<file path="src/rtl/aidc_mode_pkg.sv">
// Shared types and defaults for the AIDC mode-switch controller.
package aidc_mode_pkg;

  localparam int unsigned NUM_CH_DEF          = 2;
  localparam int unsigned MAX_OUTSTANDING_DEF = 16;

  // Per-channel mode-switch state.
  typedef enum logic [1:0] {
    STABLE = 2'd0,
    DRAIN  = 2'd1,
    SWITCH = 2'd2
  } aidc_mode_state_t;

  // Width needed to hold 0..max inclusive.
  function automatic int unsigned cnt_width(input int unsigned max_val);
    return $clog2(max_val + 1);
  endfunction

endpackage

</file>
<file path="src/rtl/aidc_mode_ctrl_if.sv">
// Core-side AXI handshake observations and the request blocks returned to
// the address path, one bit per channel.
interface aidc_mode_ctrl_if #(
  parameter int unsigned NUM_CH = 2
);

  logic [NUM_CH-1:0] aw_hs_i;
  logic [NUM_CH-1:0] b_hs_i;
  logic [NUM_CH-1:0] ar_hs_i;
  logic [NUM_CH-1:0] r_last_hs_i;
  logic [NUM_CH-1:0] aw_block_o;
  logic [NUM_CH-1:0] ar_block_o;

  // Bus side: reports handshakes, honours the blocks.
  modport master (
    output aw_hs_i,
    output b_hs_i,
    output ar_hs_i,
    output r_last_hs_i,
    input  aw_block_o,
    input  ar_block_o
  );

  // Controller side: counts handshakes, drives the blocks.
  modport slave (
    input  aw_hs_i,
    input  b_hs_i,
    input  ar_hs_i,
    input  r_last_hs_i,
    output aw_block_o,
    output ar_block_o
  );

endinterface

</file>
<file path="src/rtl/aidc_mode_ch.sv">
// One channel: outstanding write/read counters, sticky error flag and the
// STABLE/DRAIN/SWITCH mode-change FSM.
module aidc_mode_ch
  import aidc_mode_pkg::*;
#(
  parameter int unsigned MAX_OUTSTANDING = MAX_OUTSTANDING_DEF,
  parameter int unsigned CNT_WIDTH       = cnt_width(MAX_OUTSTANDING)
) (
  input  logic                 clk,
  input  logic                 rst_n,
  input  logic                 cfg_aidc_on_i,
  input  logic                 aw_hs_i,
  input  logic                 b_hs_i,
  input  logic                 ar_hs_i,
  input  logic                 r_last_hs_i,
  output logic                 aw_block_o,
  output logic                 ar_block_o,
  output logic                 mode_o,
  output logic                 busy_o,
  output logic [CNT_WIDTH-1:0] wr_cnt_o,
  output logic [CNT_WIDTH-1:0] rd_cnt_o,
  output logic                 err_o
);

  localparam logic [CNT_WIDTH-1:0] CNT_MAX = CNT_WIDTH'(MAX_OUTSTANDING);
  localparam logic [CNT_WIDTH-1:0] CNT_ONE = CNT_WIDTH'(1);

  aidc_mode_state_t state_q, state_d;
  logic             mode_q, mode_d;
  logic [CNT_WIDTH-1:0] wr_cnt_q, wr_cnt_d;
  logic [CNT_WIDTH-1:0] rd_cnt_q, rd_cnt_d;
  logic             err_q, err_d;
  logic             wr_err, rd_err;

  // Write counter: saturating up/down, simultaneous inc+dec is a no-op.
  always_comb begin
    wr_cnt_d = wr_cnt_q;
    wr_err   = 1'b0;
    if (aw_hs_i && !b_hs_i) begin
      if (wr_cnt_q == CNT_MAX) wr_err = 1'b1;
      else                     wr_cnt_d = wr_cnt_q + CNT_ONE;
    end else if (b_hs_i && !aw_hs_i) begin
      if (wr_cnt_q == '0) wr_err = 1'b1;
      else                wr_cnt_d = wr_cnt_q - CNT_ONE;
    end
  end

  // Read counter: same rules as the write counter.
  always_comb begin
    rd_cnt_d = rd_cnt_q;
    rd_err   = 1'b0;
    if (ar_hs_i && !r_last_hs_i) begin
      if (rd_cnt_q == CNT_MAX) rd_err = 1'b1;
      else                     rd_cnt_d = rd_cnt_q + CNT_ONE;
    end else if (r_last_hs_i && !ar_hs_i) begin
      if (rd_cnt_q == '0) rd_err = 1'b1;
      else                rd_cnt_d = rd_cnt_q - CNT_ONE;
    end
  end

  // Sticky error: only reset clears it.
  always_comb begin
    err_d = err_q | wr_err | rd_err;
  end

  // Counter and error registers.
  always_ff @(posedge clk or negedge rst_n) begin
    if (!rst_n) begin
      wr_cnt_q <= '0;
      rd_cnt_q <= '0;
      err_q    <= 1'b0;
    end else begin
      wr_cnt_q <= wr_cnt_d;
      rd_cnt_q <= rd_cnt_d;
      err_q    <= err_d;
    end
  end

  // FSM state and effective-mode registers.
  always_ff @(posedge clk or negedge rst_n) begin
    if (!rst_n) begin
      state_q <= STABLE;
      mode_q  <= 1'b0;
    end else begin
      state_q <= state_d;
      mode_q  <= mode_d;
    end
  end

  // Next state: abort beats the quiescence check; mode only loads on the
  // DRAIN->SWITCH transition, which uses the registered counts.
  always_comb begin
    state_d = state_q;
    mode_d  = mode_q;
    unique case (state_q)
      STABLE: begin
        if (cfg_aidc_on_i != mode_q) state_d = DRAIN;
      end
      DRAIN: begin
        if (cfg_aidc_on_i == mode_q) begin
          state_d = STABLE;
        end else if (wr_cnt_q == '0 && rd_cnt_q == '0) begin
          state_d = SWITCH;
          mode_d  = cfg_aidc_on_i;
        end
      end
      SWITCH: begin
        state_d = STABLE;
      end
      default: begin
        state_d = STABLE;
      end
    endcase
  end

  // Outputs are decoded from registered state only.
  always_comb begin
    busy_o     = (state_q != STABLE);
    aw_block_o = busy_o | (wr_cnt_q == CNT_MAX);
    ar_block_o = busy_o | (rd_cnt_q == CNT_MAX);
    mode_o     = mode_q;
    wr_cnt_o   = wr_cnt_q;
    rd_cnt_o   = rd_cnt_q;
    err_o      = err_q;
  end

endmodule

</file>
<file path="src/rtl/aidc_mode_ctrl.sv">
// Multi-channel AIDC mode-switch controller: drains each channel before
// flipping its compress enable so no burst straddles a mode change.
module aidc_mode_ctrl
  import aidc_mode_pkg::*;
#(
  parameter int unsigned NUM_CH          = NUM_CH_DEF,
  parameter int unsigned MAX_OUTSTANDING = MAX_OUTSTANDING_DEF,
  parameter int unsigned CNT_WIDTH       = $clog2(MAX_OUTSTANDING + 1)
) (
  input  logic                          clk,
  input  logic                          rst_n,
  input  logic [NUM_CH-1:0]             cfg_aidc_on_i,
  aidc_mode_ctrl_if.slave               axi,
  output logic [NUM_CH-1:0]             mode_o,
  output logic [NUM_CH-1:0]             busy_o,
  output logic [NUM_CH*CNT_WIDTH-1:0]   wr_cnt_o,
  output logic [NUM_CH*CNT_WIDTH-1:0]   rd_cnt_o,
  output logic [NUM_CH-1:0]             err_o
);

  logic [NUM_CH-1:0] aw_block;
  logic [NUM_CH-1:0] ar_block;

  for (genvar i = 0; i < NUM_CH; i++) begin : g_ch
    aidc_mode_ch #(
      .MAX_OUTSTANDING (MAX_OUTSTANDING),
      .CNT_WIDTH       (CNT_WIDTH)
    ) u_ch (
      .clk           (clk),
      .rst_n         (rst_n),
      .cfg_aidc_on_i (cfg_aidc_on_i[i]),
      .aw_hs_i       (axi.aw_hs_i[i]),
      .b_hs_i        (axi.b_hs_i[i]),
      .ar_hs_i       (axi.ar_hs_i[i]),
      .r_last_hs_i   (axi.r_last_hs_i[i]),
      .aw_block_o    (aw_block[i]),
      .ar_block_o    (ar_block[i]),
      .mode_o        (mode_o[i]),
      .busy_o        (busy_o[i]),
      .wr_cnt_o      (wr_cnt_o[i*CNT_WIDTH +: CNT_WIDTH]),
      .rd_cnt_o      (rd_cnt_o[i*CNT_WIDTH +: CNT_WIDTH]),
      .err_o         (err_o[i])
    );
  end

  // Route per-channel blocks back onto the bus interface.
  always_comb begin
    axi.aw_block_o = aw_block;
    axi.ar_block_o = ar_block;
  end

endmodule

</file>
<file path="src/flat_wrapper.sv">
// flat-port wrapper written by rule: the top's interface ports become plain ports
module aidc_mode_ctrl_flat import aidc_mode_pkg::*;
#(
  parameter int unsigned NUM_CH          = NUM_CH_DEF,
  parameter int unsigned MAX_OUTSTANDING = MAX_OUTSTANDING_DEF,
  parameter int unsigned CNT_WIDTH       = $clog2(MAX_OUTSTANDING + 1)
)
  (clk, rst_n, cfg_aidc_on_i, mode_o, busy_o, wr_cnt_o, rd_cnt_o, err_o, axi_aw_hs_i, axi_b_hs_i, axi_ar_hs_i, axi_r_last_hs_i, axi_aw_block_o, axi_ar_block_o);
  aidc_mode_ctrl_if #(.NUM_CH(NUM_CH)) axi_i ();
  input  logic clk;
  input  logic rst_n;
  input  logic [NUM_CH-1:0] cfg_aidc_on_i;
  output logic [NUM_CH-1:0] mode_o;
  output logic [NUM_CH-1:0] busy_o;
  output logic [NUM_CH*CNT_WIDTH-1:0] wr_cnt_o;
  output logic [NUM_CH*CNT_WIDTH-1:0] rd_cnt_o;
  output logic [NUM_CH-1:0] err_o;
  input wire logic [$bits(axi_i.aw_hs_i)-1:0] axi_aw_hs_i;
  input wire logic [$bits(axi_i.b_hs_i)-1:0] axi_b_hs_i;
  input wire logic [$bits(axi_i.ar_hs_i)-1:0] axi_ar_hs_i;
  input wire logic [$bits(axi_i.r_last_hs_i)-1:0] axi_r_last_hs_i;
  output wire logic [$bits(axi_i.aw_block_o)-1:0] axi_aw_block_o;
  output wire logic [$bits(axi_i.ar_block_o)-1:0] axi_ar_block_o;
  assign axi_i.aw_hs_i = axi_aw_hs_i;
  assign axi_i.b_hs_i = axi_b_hs_i;
  assign axi_i.ar_hs_i = axi_ar_hs_i;
  assign axi_i.r_last_hs_i = axi_r_last_hs_i;
  assign axi_aw_block_o = axi_i.aw_block_o;
  assign axi_ar_block_o = axi_i.ar_block_o;
  aidc_mode_ctrl #(.NUM_CH(NUM_CH), .MAX_OUTSTANDING(MAX_OUTSTANDING), .CNT_WIDTH(CNT_WIDTH)) u_core (.clk(clk), .rst_n(rst_n), .cfg_aidc_on_i(cfg_aidc_on_i), .axi(axi_i), .mode_o(mode_o), .busy_o(busy_o), .wr_cnt_o(wr_cnt_o), .rd_cnt_o(rd_cnt_o), .err_o(err_o));
endmodule
</file>
<file path="config.mk">
export PLATFORM = asap7
export DESIGN_NAME = aidc_mode_ctrl_flat
export DESIGN_NICKNAME = d
export VERILOG_FILES = /design/src/rtl/aidc_mode_pkg.sv /design/src/rtl/aidc_mode_ctrl_if.sv /design/src/rtl/aidc_mode_ch.sv /design/src/rtl/aidc_mode_ctrl.sv /design/src/flat_wrapper.sv
export SDC_FILE = /design/constraint.sdc
export NUM_CORES = 1
export LEC_CHECK = 0
export BUFFER_PORTS_ARGS = -buffer_cell BUFx2_ASAP7_75t_R
export CORE_UTILIZATION = 40
export CORNER = TC
export CTS_BUF_LIST = BUFx4_ASAP7_75t_R
export CTS_CLUSTER_DIAMETER = 40
export DETAILED_ROUTE_END_ITERATION = 10
export GPL_ROUTABILITY_DRIVEN = 0
export PLACE_DENSITY = 0.73
export SLEW_MARGIN = 25
export SYNTH_ARGS = -nofsm -noshare
export SYNTH_HDL_FRONTEND = slang
export SYNTH_SLANG_ARGS = --single-unit
</file>
<file path="constraint.sdc">
# times in ps, capacitances in fF
create_clock -name clk -period 270 [get_ports clk]
set_input_delay 40.5 -clock clk [delete_from_list [all_inputs] [get_ports clk]]
set_output_delay 40.5 -clock clk [all_outputs]
set_load 1 [all_outputs]
</file>
==> out/qor.yml, run 1 <==
floorplanning:
  die_area_um2: 106
  ios: 42
  core_um2: 66.9
  initial_core_util_pct: 41.3
  die_w_um: 10.3
  fp.dieH_um: 10.3
  rows: 30
synthesis:
  yosys.area_share.adder_pct: 4.91
  synth_area_um2: 27.6
  synth-seq-cells: 28
  synth_cell_types: 33
  syn_inst: 210
  synth_xor_area_share_pct: 10.7
  ys_seq_area_share_pct: 38.4
  synth_async_sr_flop_share_pct: 100
  yosys.area_share.simple_pct: 22.4
  synth_compound_area_share_pct: 11.1
  synth_comb_area_leader: "simple AND/OR/NAND/NOR gates"
  syn_area_per_cell_um2: 0.132
  yosysWarnings: 1
  ys.flop_type: "DFFASRHQNx1"
timing:
  finalCritPeriodShare_pct: 98.5
  skew_ps: 4.08
  finalMaxSlewViolations: 0
  worstMarginPinSlew_ps: 125
  grt_setup_unrepaired: "yes"
  final-setup-viol-count: 0
  fin_crit_ps: 266
  hold_ws_ps: -2.40
  final_hold_viol_count: 4
  max_freq_mhz: 3760
  slew_headroom_pct: 61.0
drt:
  viasPerCell: 5.57
  finalWirelength_um: 506
  dr.pass1.iters: 2
  routedWlPerCell_um: 1.38
  drtIter0Drc: 31
  ant_nets: 0
  drc_errors: 0
  num_vias: 2037
clock_network:
  htreeDepth: 1
  insertion_delay_ps: 56
  path_clk_slew_ps: 31
  cts_tree: "built"
  cts_hold_buf: 0
  cts_inserted_buffers: 3
  cts-root-buf: "BUFx4"
  cts_sinks: 28
  clock_path_buffers: 2
critical_path:
  worstPathMaxFanout: 3
  cp.required_ps: 230
  critPathCaptureType: "primary output"
  critPathArrivalTime_ps: 225
  slowest_stage: "DFFASRHQNx1"
  worstPathCellList: "AND4x2, NAND2x2, AND3x1, INVx1, BUFx3"
  critPathKind: "reg -> out"
  crit_path_start_kind: "flip-flop"
  critPathMaxStageDelay_ps: 69
place:
  post-dp-hpwl_um: 391
  io_buffers: 41
  placed_cell_area_um2: 33.7
final_layout:
  final_util_pct: 54.1
  syn2layout_area_growth_pct: 31.1
  antenna_cells: 0
  design.final.nets: 325
  drive_above_1_share_pct: 42.8
  final_area_um2: 36.2
power_and_ir_drop:
  pwr_density_cell_nw_per_um2: 21100
  power_switching_uw: 286
  switching_share_pct: 37.4
  p_seq_share_pct: 29.2
  intPower_uw: 477
  clkPwrFrac_pct: 7.8
  power_frac_comb_pct: 63.0
  ir_drop_uv: 3500
  leakagePower_uw: 0.0262
global_routing:
  overflow: 0
  grt_pass1_wl_um: 823
  grt_pass1_vias: 1914
  grt_use_total_pct: 5.80
  grt_max_degree: 29
run_status:
  violations: "hold timing"
  status: "finished, violations left"
run:
  drv_cap: 0
worst_hold_path:
  hold_class: "in -> async"
## stage by stage
stage / setup TNS [ps] / hold WS (ps) / instances / setup slack (ps) / power (uW)
floorplan: 0 / 19.3 / 237 / 6.86 / 534
global placement: 0 / 65.9 / 339 / 8.23 / 641
detailed placement: 0 / 66.5 / 339 / 1.35 / 646
CTS: -2.04 / 2.34 / 356 / -2.04 / 747
global route: -1.53 / 3.30 / 366 / -0.774 / 793
finish: 0 / -2.40 / 366 / 4.07 / 763
## cell type report
| class | count | area [um2] |
|---|---|---|
| clock inverters | 1 | 0.0583 |
| flip-flops and latches | 28 | 10.6 |
| repair buffers | 77 | 6.20 |
| inverters | 53 | 2.38 |
| well taps | 60 | 1.75 |
| clock buffers | 3 | 0.306 |
| multi-input cells | 116 | 13.7 |
| fillers | 390 | 30.7 |
| tie cells | 28 | 1.22 |
## Yosys cell counts (all sizes together), types with 3 or more instances
library cell	number	share of area [%]
FA	6	4.4
AO22	3	1.5
NOR2	6	1.9
AO21	6	2.0
OR3	7	2.2
OA21	8	3.0
AND4	12	4.8
AND3	8	2.5
AO221	3	1.6
NAND2	16	5.1
OAI21	3	1.3
DFFASRHQN	28	38
BUF	12	3.7
AND2	11	4.3
XNOR2	18	11
INV	53	8.6
## layout by cell type (no fill, tap or decap), drive strengths merged, types with 2 or more instances in the layout
cell	n
INV	54
BUF	80
DFFASRHQN	28
NOR2	6
AND4	12
OA21	8
AO21	6
OAI21	3
OR3	7
AO221	3
AO22	3
OR4	2
TIEHI	28
AND2	11
FA	6
XNOR2	18
AND3	8
NAND2	16
## kinds of logic after synthesis
| group | Yosys count |
|---|---|
| compound gates | 27 |
| other cells | 1 |
| flops | 28 |
| simple gates | 64 |
| buf+inv | 65 |
| fa+ha+maj | 7 |
| xor+xnor | 18 |
## registers in the layout, summed over array words and instances (netlist names)
| register | count |
|---|---|
| u_core.g_ch.u_ch.mode_o | 2 |
| u_core.g_ch.u_ch.state_q | 4 |
| u_core.g_ch.u_ch.wr_cnt_o | 10 |
| u_core.g_ch.u_ch.err_o | 2 |
| u_core.g_ch.u_ch.rd_cnt_o | 10 |
## worst paths after layout
| check | start | end | slack [ps] | cells after the start |
|---|---|---|---|---|
| worst max register to register | u_core.g_ch[0].u_ch.rd_cnt_o[1] | u_core.g_ch[0].u_ch.rd_cnt_o[3] | 12 | 6 |
| worst min-delay path | rst_n | u_core.g_ch[0].u_ch.rd_cnt_o[3] | -2 | 1 |
| worst min register to register | u_core.g_ch[0].u_ch.rd_cnt_o[4] | u_core.g_ch[0].u_ch.rd_cnt_o[4] | 73 | 2 |
| max in group asynchronous | rst_n | u_core.g_ch[1].u_ch.rd_cnt_o[1] | 242 | 1 |
| worst max-delay path | u_core.g_ch[0].u_ch.rd_cnt_o[2] | axi_ar_block_o[0] | 4 | 5 |
| min in group clk | cfg_aidc_on_i[1] | u_core.g_ch[1].u_ch.mode_o | 6 | 2 |
## power by group through the flow
stage               clock (uW)  sequential (uW)  combinational, uW
global route              63.0              227                503
global placement             0              248                393
floorplan                    0              260                274
detailed placement           0              249                396
finish                    59.7              223                481
CTS                       60.2              223                464
## repair_timing
| item | in CTS | in global routing |
|---|---|---|
| setup buffers | 13 | 10 |
| pin swaps | 3 | 9 |
| setup endpoints to repair | 4 | 5 |
| resized for setup | 2 | 5 |
## metal layers
layer  wire length (um)  global-route usage [%]  vias to the layer above
M2                  191                    12.4                     1131
M6                    0                       0                        0
M7                    0                       0                        -
M1                    -                       -                      798
M3                  265                    12.3                       95
M4                   41                    1.95                       13
M5                    7                    1.36                        0
## worst max-delay path: cells and delay by family, from the launching register on
family	cells	cell delay (ps)
buffers and inverters	2	25
flip-flops	1	69
AND/OR/NAND/NOR	3	76
No activity file was read; power rests on OpenSTA's default activity.
==> run 2: changes to the inputs <==
--- a/config.mk
+++ b/config.mk
@@ -13,6 +13,7 @@
 export DETAILED_ROUTE_END_ITERATION = 10
 export GPL_ROUTABILITY_DRIVEN = 0
 export PLACE_DENSITY = 0.73
+export REMOVE_ABC_BUFFERS = 1
 export SLEW_MARGIN = 25
 export SYNTH_ARGS = -nofsm -noshare
 export SYNTH_HDL_FRONTEND = slang
==> out/qor.yml, run 2 (synthesized netlist as in run 1, its figures left out) <==
critical_path:
  cp-endpoint: "axi_aw_block_o[0]"
  reg2reg_slack_ps: 12
  rr_startpoint: "u_core.g_ch[0].u_ch.rd_cnt_o[0]"
  crit_path_start_kind: "flip-flop"
  critPathKind: "reg -> out"
  rr_worst_depth: 6
  cp.required_ps: 230
  critPathArrivalTime_ps: 225
  critPathCaptureType: "primary output"
  reg2reg_to: "u_core.g_ch[0].u_ch.rd_cnt_o[3]"
  worstPathMaxFanout: 3
  cp-startpoint: "u_core.g_ch[0].u_ch.wr_cnt_o[1]"
floorplanning:
  fp.dieH_um: 10.3
  core_um2: 66.9
  ios: 42
  rows: 30
  initial_core_util_pct: 41.3
  die_w_um: 10.3
  die_area_um2: 106
clock_network:
  cts_inserted_buffers: 3
  clock_path_buffers: 2
  cts_hold_buf: 0
  cts_tree: "built"
  cts_sinks: 28
  cts-root-buf: "BUFx4"
  htreeDepth: 1
  path_clk_slew_ps: 31
  insertion_delay_ps: 56
final_layout:
  antenna_cells: 0
  design.final.nets: 322
  syn2layout_area_growth_pct: 30.2
  layout_commonest_cell: "INVx1"
  final_area_um2: 36.0
  drive_above_1_share_pct: 42.2
  mostFrequentLayoutCells: "49 x INVx1, 38 x BUFx2, 36 x BUFx3"
timing:
  worstMarginPinSlew_ps: 126
  fin_crit_ps: 265
  slew_headroom_pct: 60.7
  skew_ps: 4.14
  finalCritPeriodShare_pct: 98.2
  final_hold_viol_count: 0
  final-setup-viol-count: 0
  max_freq_mhz: 3770
  grt_setup_unrepaired: "yes"
  worst_slack_ps: 4.88
  finalMaxSlewViolations: 0
global_routing:
  grt_pass1_vias: 1885
  grt_use_total_pct: 5.89
  overflow: 0
  grt_pass1_wl_um: 841
  grt_max_degree: 29
drt:
  dr.pass1.iters: 4
  num_vias: 2027
  ant_nets: 0
  wl_m2_um: 190
  drc_errors: 0
  m3_length_um: 242
  viasPerCell: 5.58
  wl_m4_um: 45
  finalWirelength_um: 491
  routedWlPerCell_um: 1.35
  drtIter0Drc: 28
power_and_ir_drop:
  power_frac_comb_pct: 62.6
  p_seq_share_pct: 29.6
  leakagePower_uw: 0.0255
  pwr_density_cell_nw_per_um2: 21100
  intPower_uw: 476
  clkPwrFrac_pct: 7.8
  switching_share_pct: 37.3
  ir_drop_uv: 3360
  power_switching_uw: 283
worst_hold_path:
  hold_class: "in -> async"
place:
  placed_cell_area_um2: 33.7
  post-dp-hpwl_um: 382
  io_buffers: 41
  dp_slack_ps: 0.141
run:
  drv_cap: 0
run_status:
  status: "finished clean"
run 2: worst min-delay path by stage:
stage | from | endpoint | cells after the start
finish | rst_n | u_core.g_ch[0].u_ch.wr_cnt_o[3] | 1
global route | rst_n | u_core.g_ch[0].u_ch.mode_o | 1
CTS | rst_n | u_core.g_ch[0].u_ch.wr_cnt_o[3] | 1
detailed placement | u_core.g_ch[1].u_ch.wr_cnt_o[4] | u_core.g_ch[1].u_ch.wr_cnt_o[4] | 1
global placement | u_core.g_ch[1].u_ch.wr_cnt_o[4] | u_core.g_ch[1].u_ch.wr_cnt_o[4] | 1
floorplan | rst_n | u_core.g_ch[0].u_ch.err_o | 0
run 2: cell type report:
cell class	count	area [um2]
clock buffer	3	0.306
sequential	28	10.6
fill	379	31.0
tap	60	1.75
timing repair buffer	74	5.92
clock inverter	1	0.0729
multi-input combinational	116	13.7
inverter	53	2.38
tie	28	1.22
run 2: metrics by stage:
step	util, %	TNS (ps)	total power [uW]	hold slack, ps	std cells
finish	53.7	0	759	0.682	363
global placement	50.4	0	644	65.8	340
floorplan	-	0	521	19.3	225
CTS	52.9	-1.55	752	1.67	358
global route	53.7	-5.06	794	1.89	363
detailed placement	50.4	0	648	66.0	340
run 2: repair_timing:
action	in CTS	in global routing
pin swaps	1	8
setup buffers	14	5
endpoints found under the setup margin	4	6
gates resized for setup	2	4
run 2: power groups by stage:
stage	clock [uW]	sequential, uW	combinational, uW
after floorplan	0	260	261
after global placement	0	251	393
after detailed placement	0	251	396
after CTS	61.8	225	465
after global routing	65.0	228	501
final	59.3	225	475
run 2: per-layer routing:
metal	vias up	GRT usage [%]	part of all wire (%)
M6	0	0	0
M7	-	0	0
M2	1103	13.2	39
M3	116	11.7	49
M4	16	2.06	9.2
M5	0	1.71	2.4
M1	792	-	-
run 2: worst max-delay path, stage by stage (launching register included):
cell	delay (ps)
DFFASRHQNx1	69
AND4x2	46
NAND2x2	11
AND3x1	18
INVx1	9
BUFx3	17
==> run 3: changes to the inputs <==
--- a/config.mk
+++ b/config.mk
@@ -6,6 +6,7 @@
 export NUM_CORES = 1
 export LEC_CHECK = 0
 export BUFFER_PORTS_ARGS = -buffer_cell BUFx2_ASAP7_75t_R
+export CORE_ASPECT_RATIO = 1.5
 export CORE_UTILIZATION = 40
 export CORNER = TC
 export CTS_BUF_LIST = BUFx4_ASAP7_75t_R
==> out/qor.yml, run 3 (synthesized netlist as in run 1, its figures left out) <==
run_status:
  status: "finished clean"
final_layout:
  mostFrequentLayoutCells: "50 x INVx1, 38 x BUFx2, 35 x BUFx3"
  syn2layout_area_growth_pct: 30.8
  design.final.nets: 321
  final_area_um2: 36.1
  layout_commonest_cell: "INVx1"
  antenna_cells: 0
  drive_above_1_share_pct: 41.2
  fin_cells: 375
drt:
  m3_length_um: 285
  dr.pass1.iters: 3
  viasPerCell: 5.38
  wl_m2_um: 165
  finalWirelength_um: 517
  drc_errors: 0
  routedWlPerCell_um: 1.38
  num_vias: 2016
  drtIter0Drc: 16
  ant_nets: 0
  top_layer_used: "M5"
  wl_m4_um: 46
critical_path:
  rr_worst_depth: 6
  rr_startpoint: "u_core.g_ch[1].u_ch.wr_cnt_o[0]"
  cp.required_ps: 230
  reg2reg_to: "u_core.g_ch[1].u_ch.wr_cnt_o[3]"
  crit_path_start_kind: "flip-flop"
  reg2reg_slack_ps: 11
  critPathCaptureType: "primary output"
  worstPathMaxFanout: 3
  critPathArrivalTime_ps: 226
  critPathKind: "reg -> out"
clock_network:
  cts-root-buf: "BUFx4"
  insertion_delay_ps: 56
  cts_tree: "built"
  htreeDepth: 1
  path_clk_slew_ps: 28
  cts_inserted_buffers: 3
  cts_hold_buf: 0
  cts_sinks: 28
  clock_path_buffers: 2
timing:
  worstMarginPinSlew_ps: 126
  finalCritPeriodShare_pct: 98.9
  max_freq_mhz: 3750
  skew_ps: 3.06
  finalMaxSlewViolations: 0
  slew_headroom_pct: 60.6
  grt_setup_unrepaired: "yes"
  final_hold_viol_count: 0
  fin_crit_ps: 267
  final-setup-viol-count: 0
power_and_ir_drop:
  ir_drop_uv: 4240
  pwr_density_cell_nw_per_um2: 21000
  leakagePower_uw: 0.0252
floorplanning:
  ios: 42
  die_w_um: 8.78
  initial_core_util_pct: 41.0
  die_area_um2: 107
  fp.dieH_um: 12.2
  rows: 37
  core_um2: 67.4
place:
  io_buffers: 41
  dp_cells: 353
  placed_cell_area_um2: 34.1
  post-dp-hpwl_um: 401
global_routing:
  grt_pass1_vias: 2016
  grt_use_total_pct: 6.22
  overflow: 0
  grt_max_degree: 29
  grt_pass1_wl_um: 865
run:
  drv_cap: 0
worst_hold_path:
  hold_class: "in -> async"
[run 3: stage by stage]
stage               power [uW]  TNS, ps  setup slack [ps]  hold WS [ps]  util [%]
floorplan                  521        0              6.63          19.3         -
global placement           645        0              1.67          66.3      50.5
detailed placement         650    -4.34             -4.34          66.6      50.5
CTS                        750        0              1.06          2.43      52.9
global route               793    -14.6             -7.30         0.601      53.6
finish                     757        0              3.05         0.580      53.6
[run 3: where the power goes]
part | leakage [uW] | total (uW) | switching [uW] | internal (uW)
Clock | 0.000358 | 57.1 | 36.6 | 20.5
Sequential | 0.00496 | 223 | 30.6 | 192
Combinational | 0.0199 | 477 | 216 | 262
Total | 0.0252 | 757 | 283 | 474
[run 3: how the worst max path moves through the flow]
stage                                               start                         endpoint  slack [ps]  depth (start not counted)
after floorplan                             axi_b_hs_i[1]  u_core.g_ch[1].u_ch.wr_cnt_o[3]           7                          8
after global placement                      axi_b_hs_i[1]  u_core.g_ch[1].u_ch.wr_cnt_o[3]           2                          9
after detailed placement                    axi_b_hs_i[1]  u_core.g_ch[1].u_ch.wr_cnt_o[3]          -4                          9
after CTS                 u_core.g_ch[1].u_ch.wr_cnt_o[0]                axi_aw_block_o[1]           1                          5
after global routing      u_core.g_ch[1].u_ch.wr_cnt_o[0]                axi_aw_block_o[1]          -7                          5
final                     u_core.g_ch[1].u_ch.wr_cnt_o[0]                axi_aw_block_o[1]           3                          5
[run 3: per-layer routing]
metal / vias up / global-route usage, %
M6: 0 / 0
M5: 0 / 2.48
M7: - / 0
M2: 1107 / 11.3
M3: 102 / 14.1
M1: 788 / -
M4: 19 / 2.23
[run 3: timing repair]
item | CTS | global route
gates resized for setup | 1 | 3
pin swaps | 3 | 6
setup endpoints to repair | 4 | 5
setup buffers | 14 | 5
endpoints found under the hold margin | 0 | 0
[run 3: cell type report]
class                      instances  area (um2)
tap                               74        2.16
multi-input combinational        116        13.6
tie                               28        1.22
sequential                        28        10.6
fill                             389        31.3
inverter                          53        2.36
timing repair buffer              73        5.83
clock buffer                       3       0.306
[run 3: critical path, cell delays in order, from the launching register on]
cell	delay (ps)
DFFASRHQNx1	69
AND4x2	42
NAND2x1	12
AND3x1	19
INVx1	10
BUFx3	17
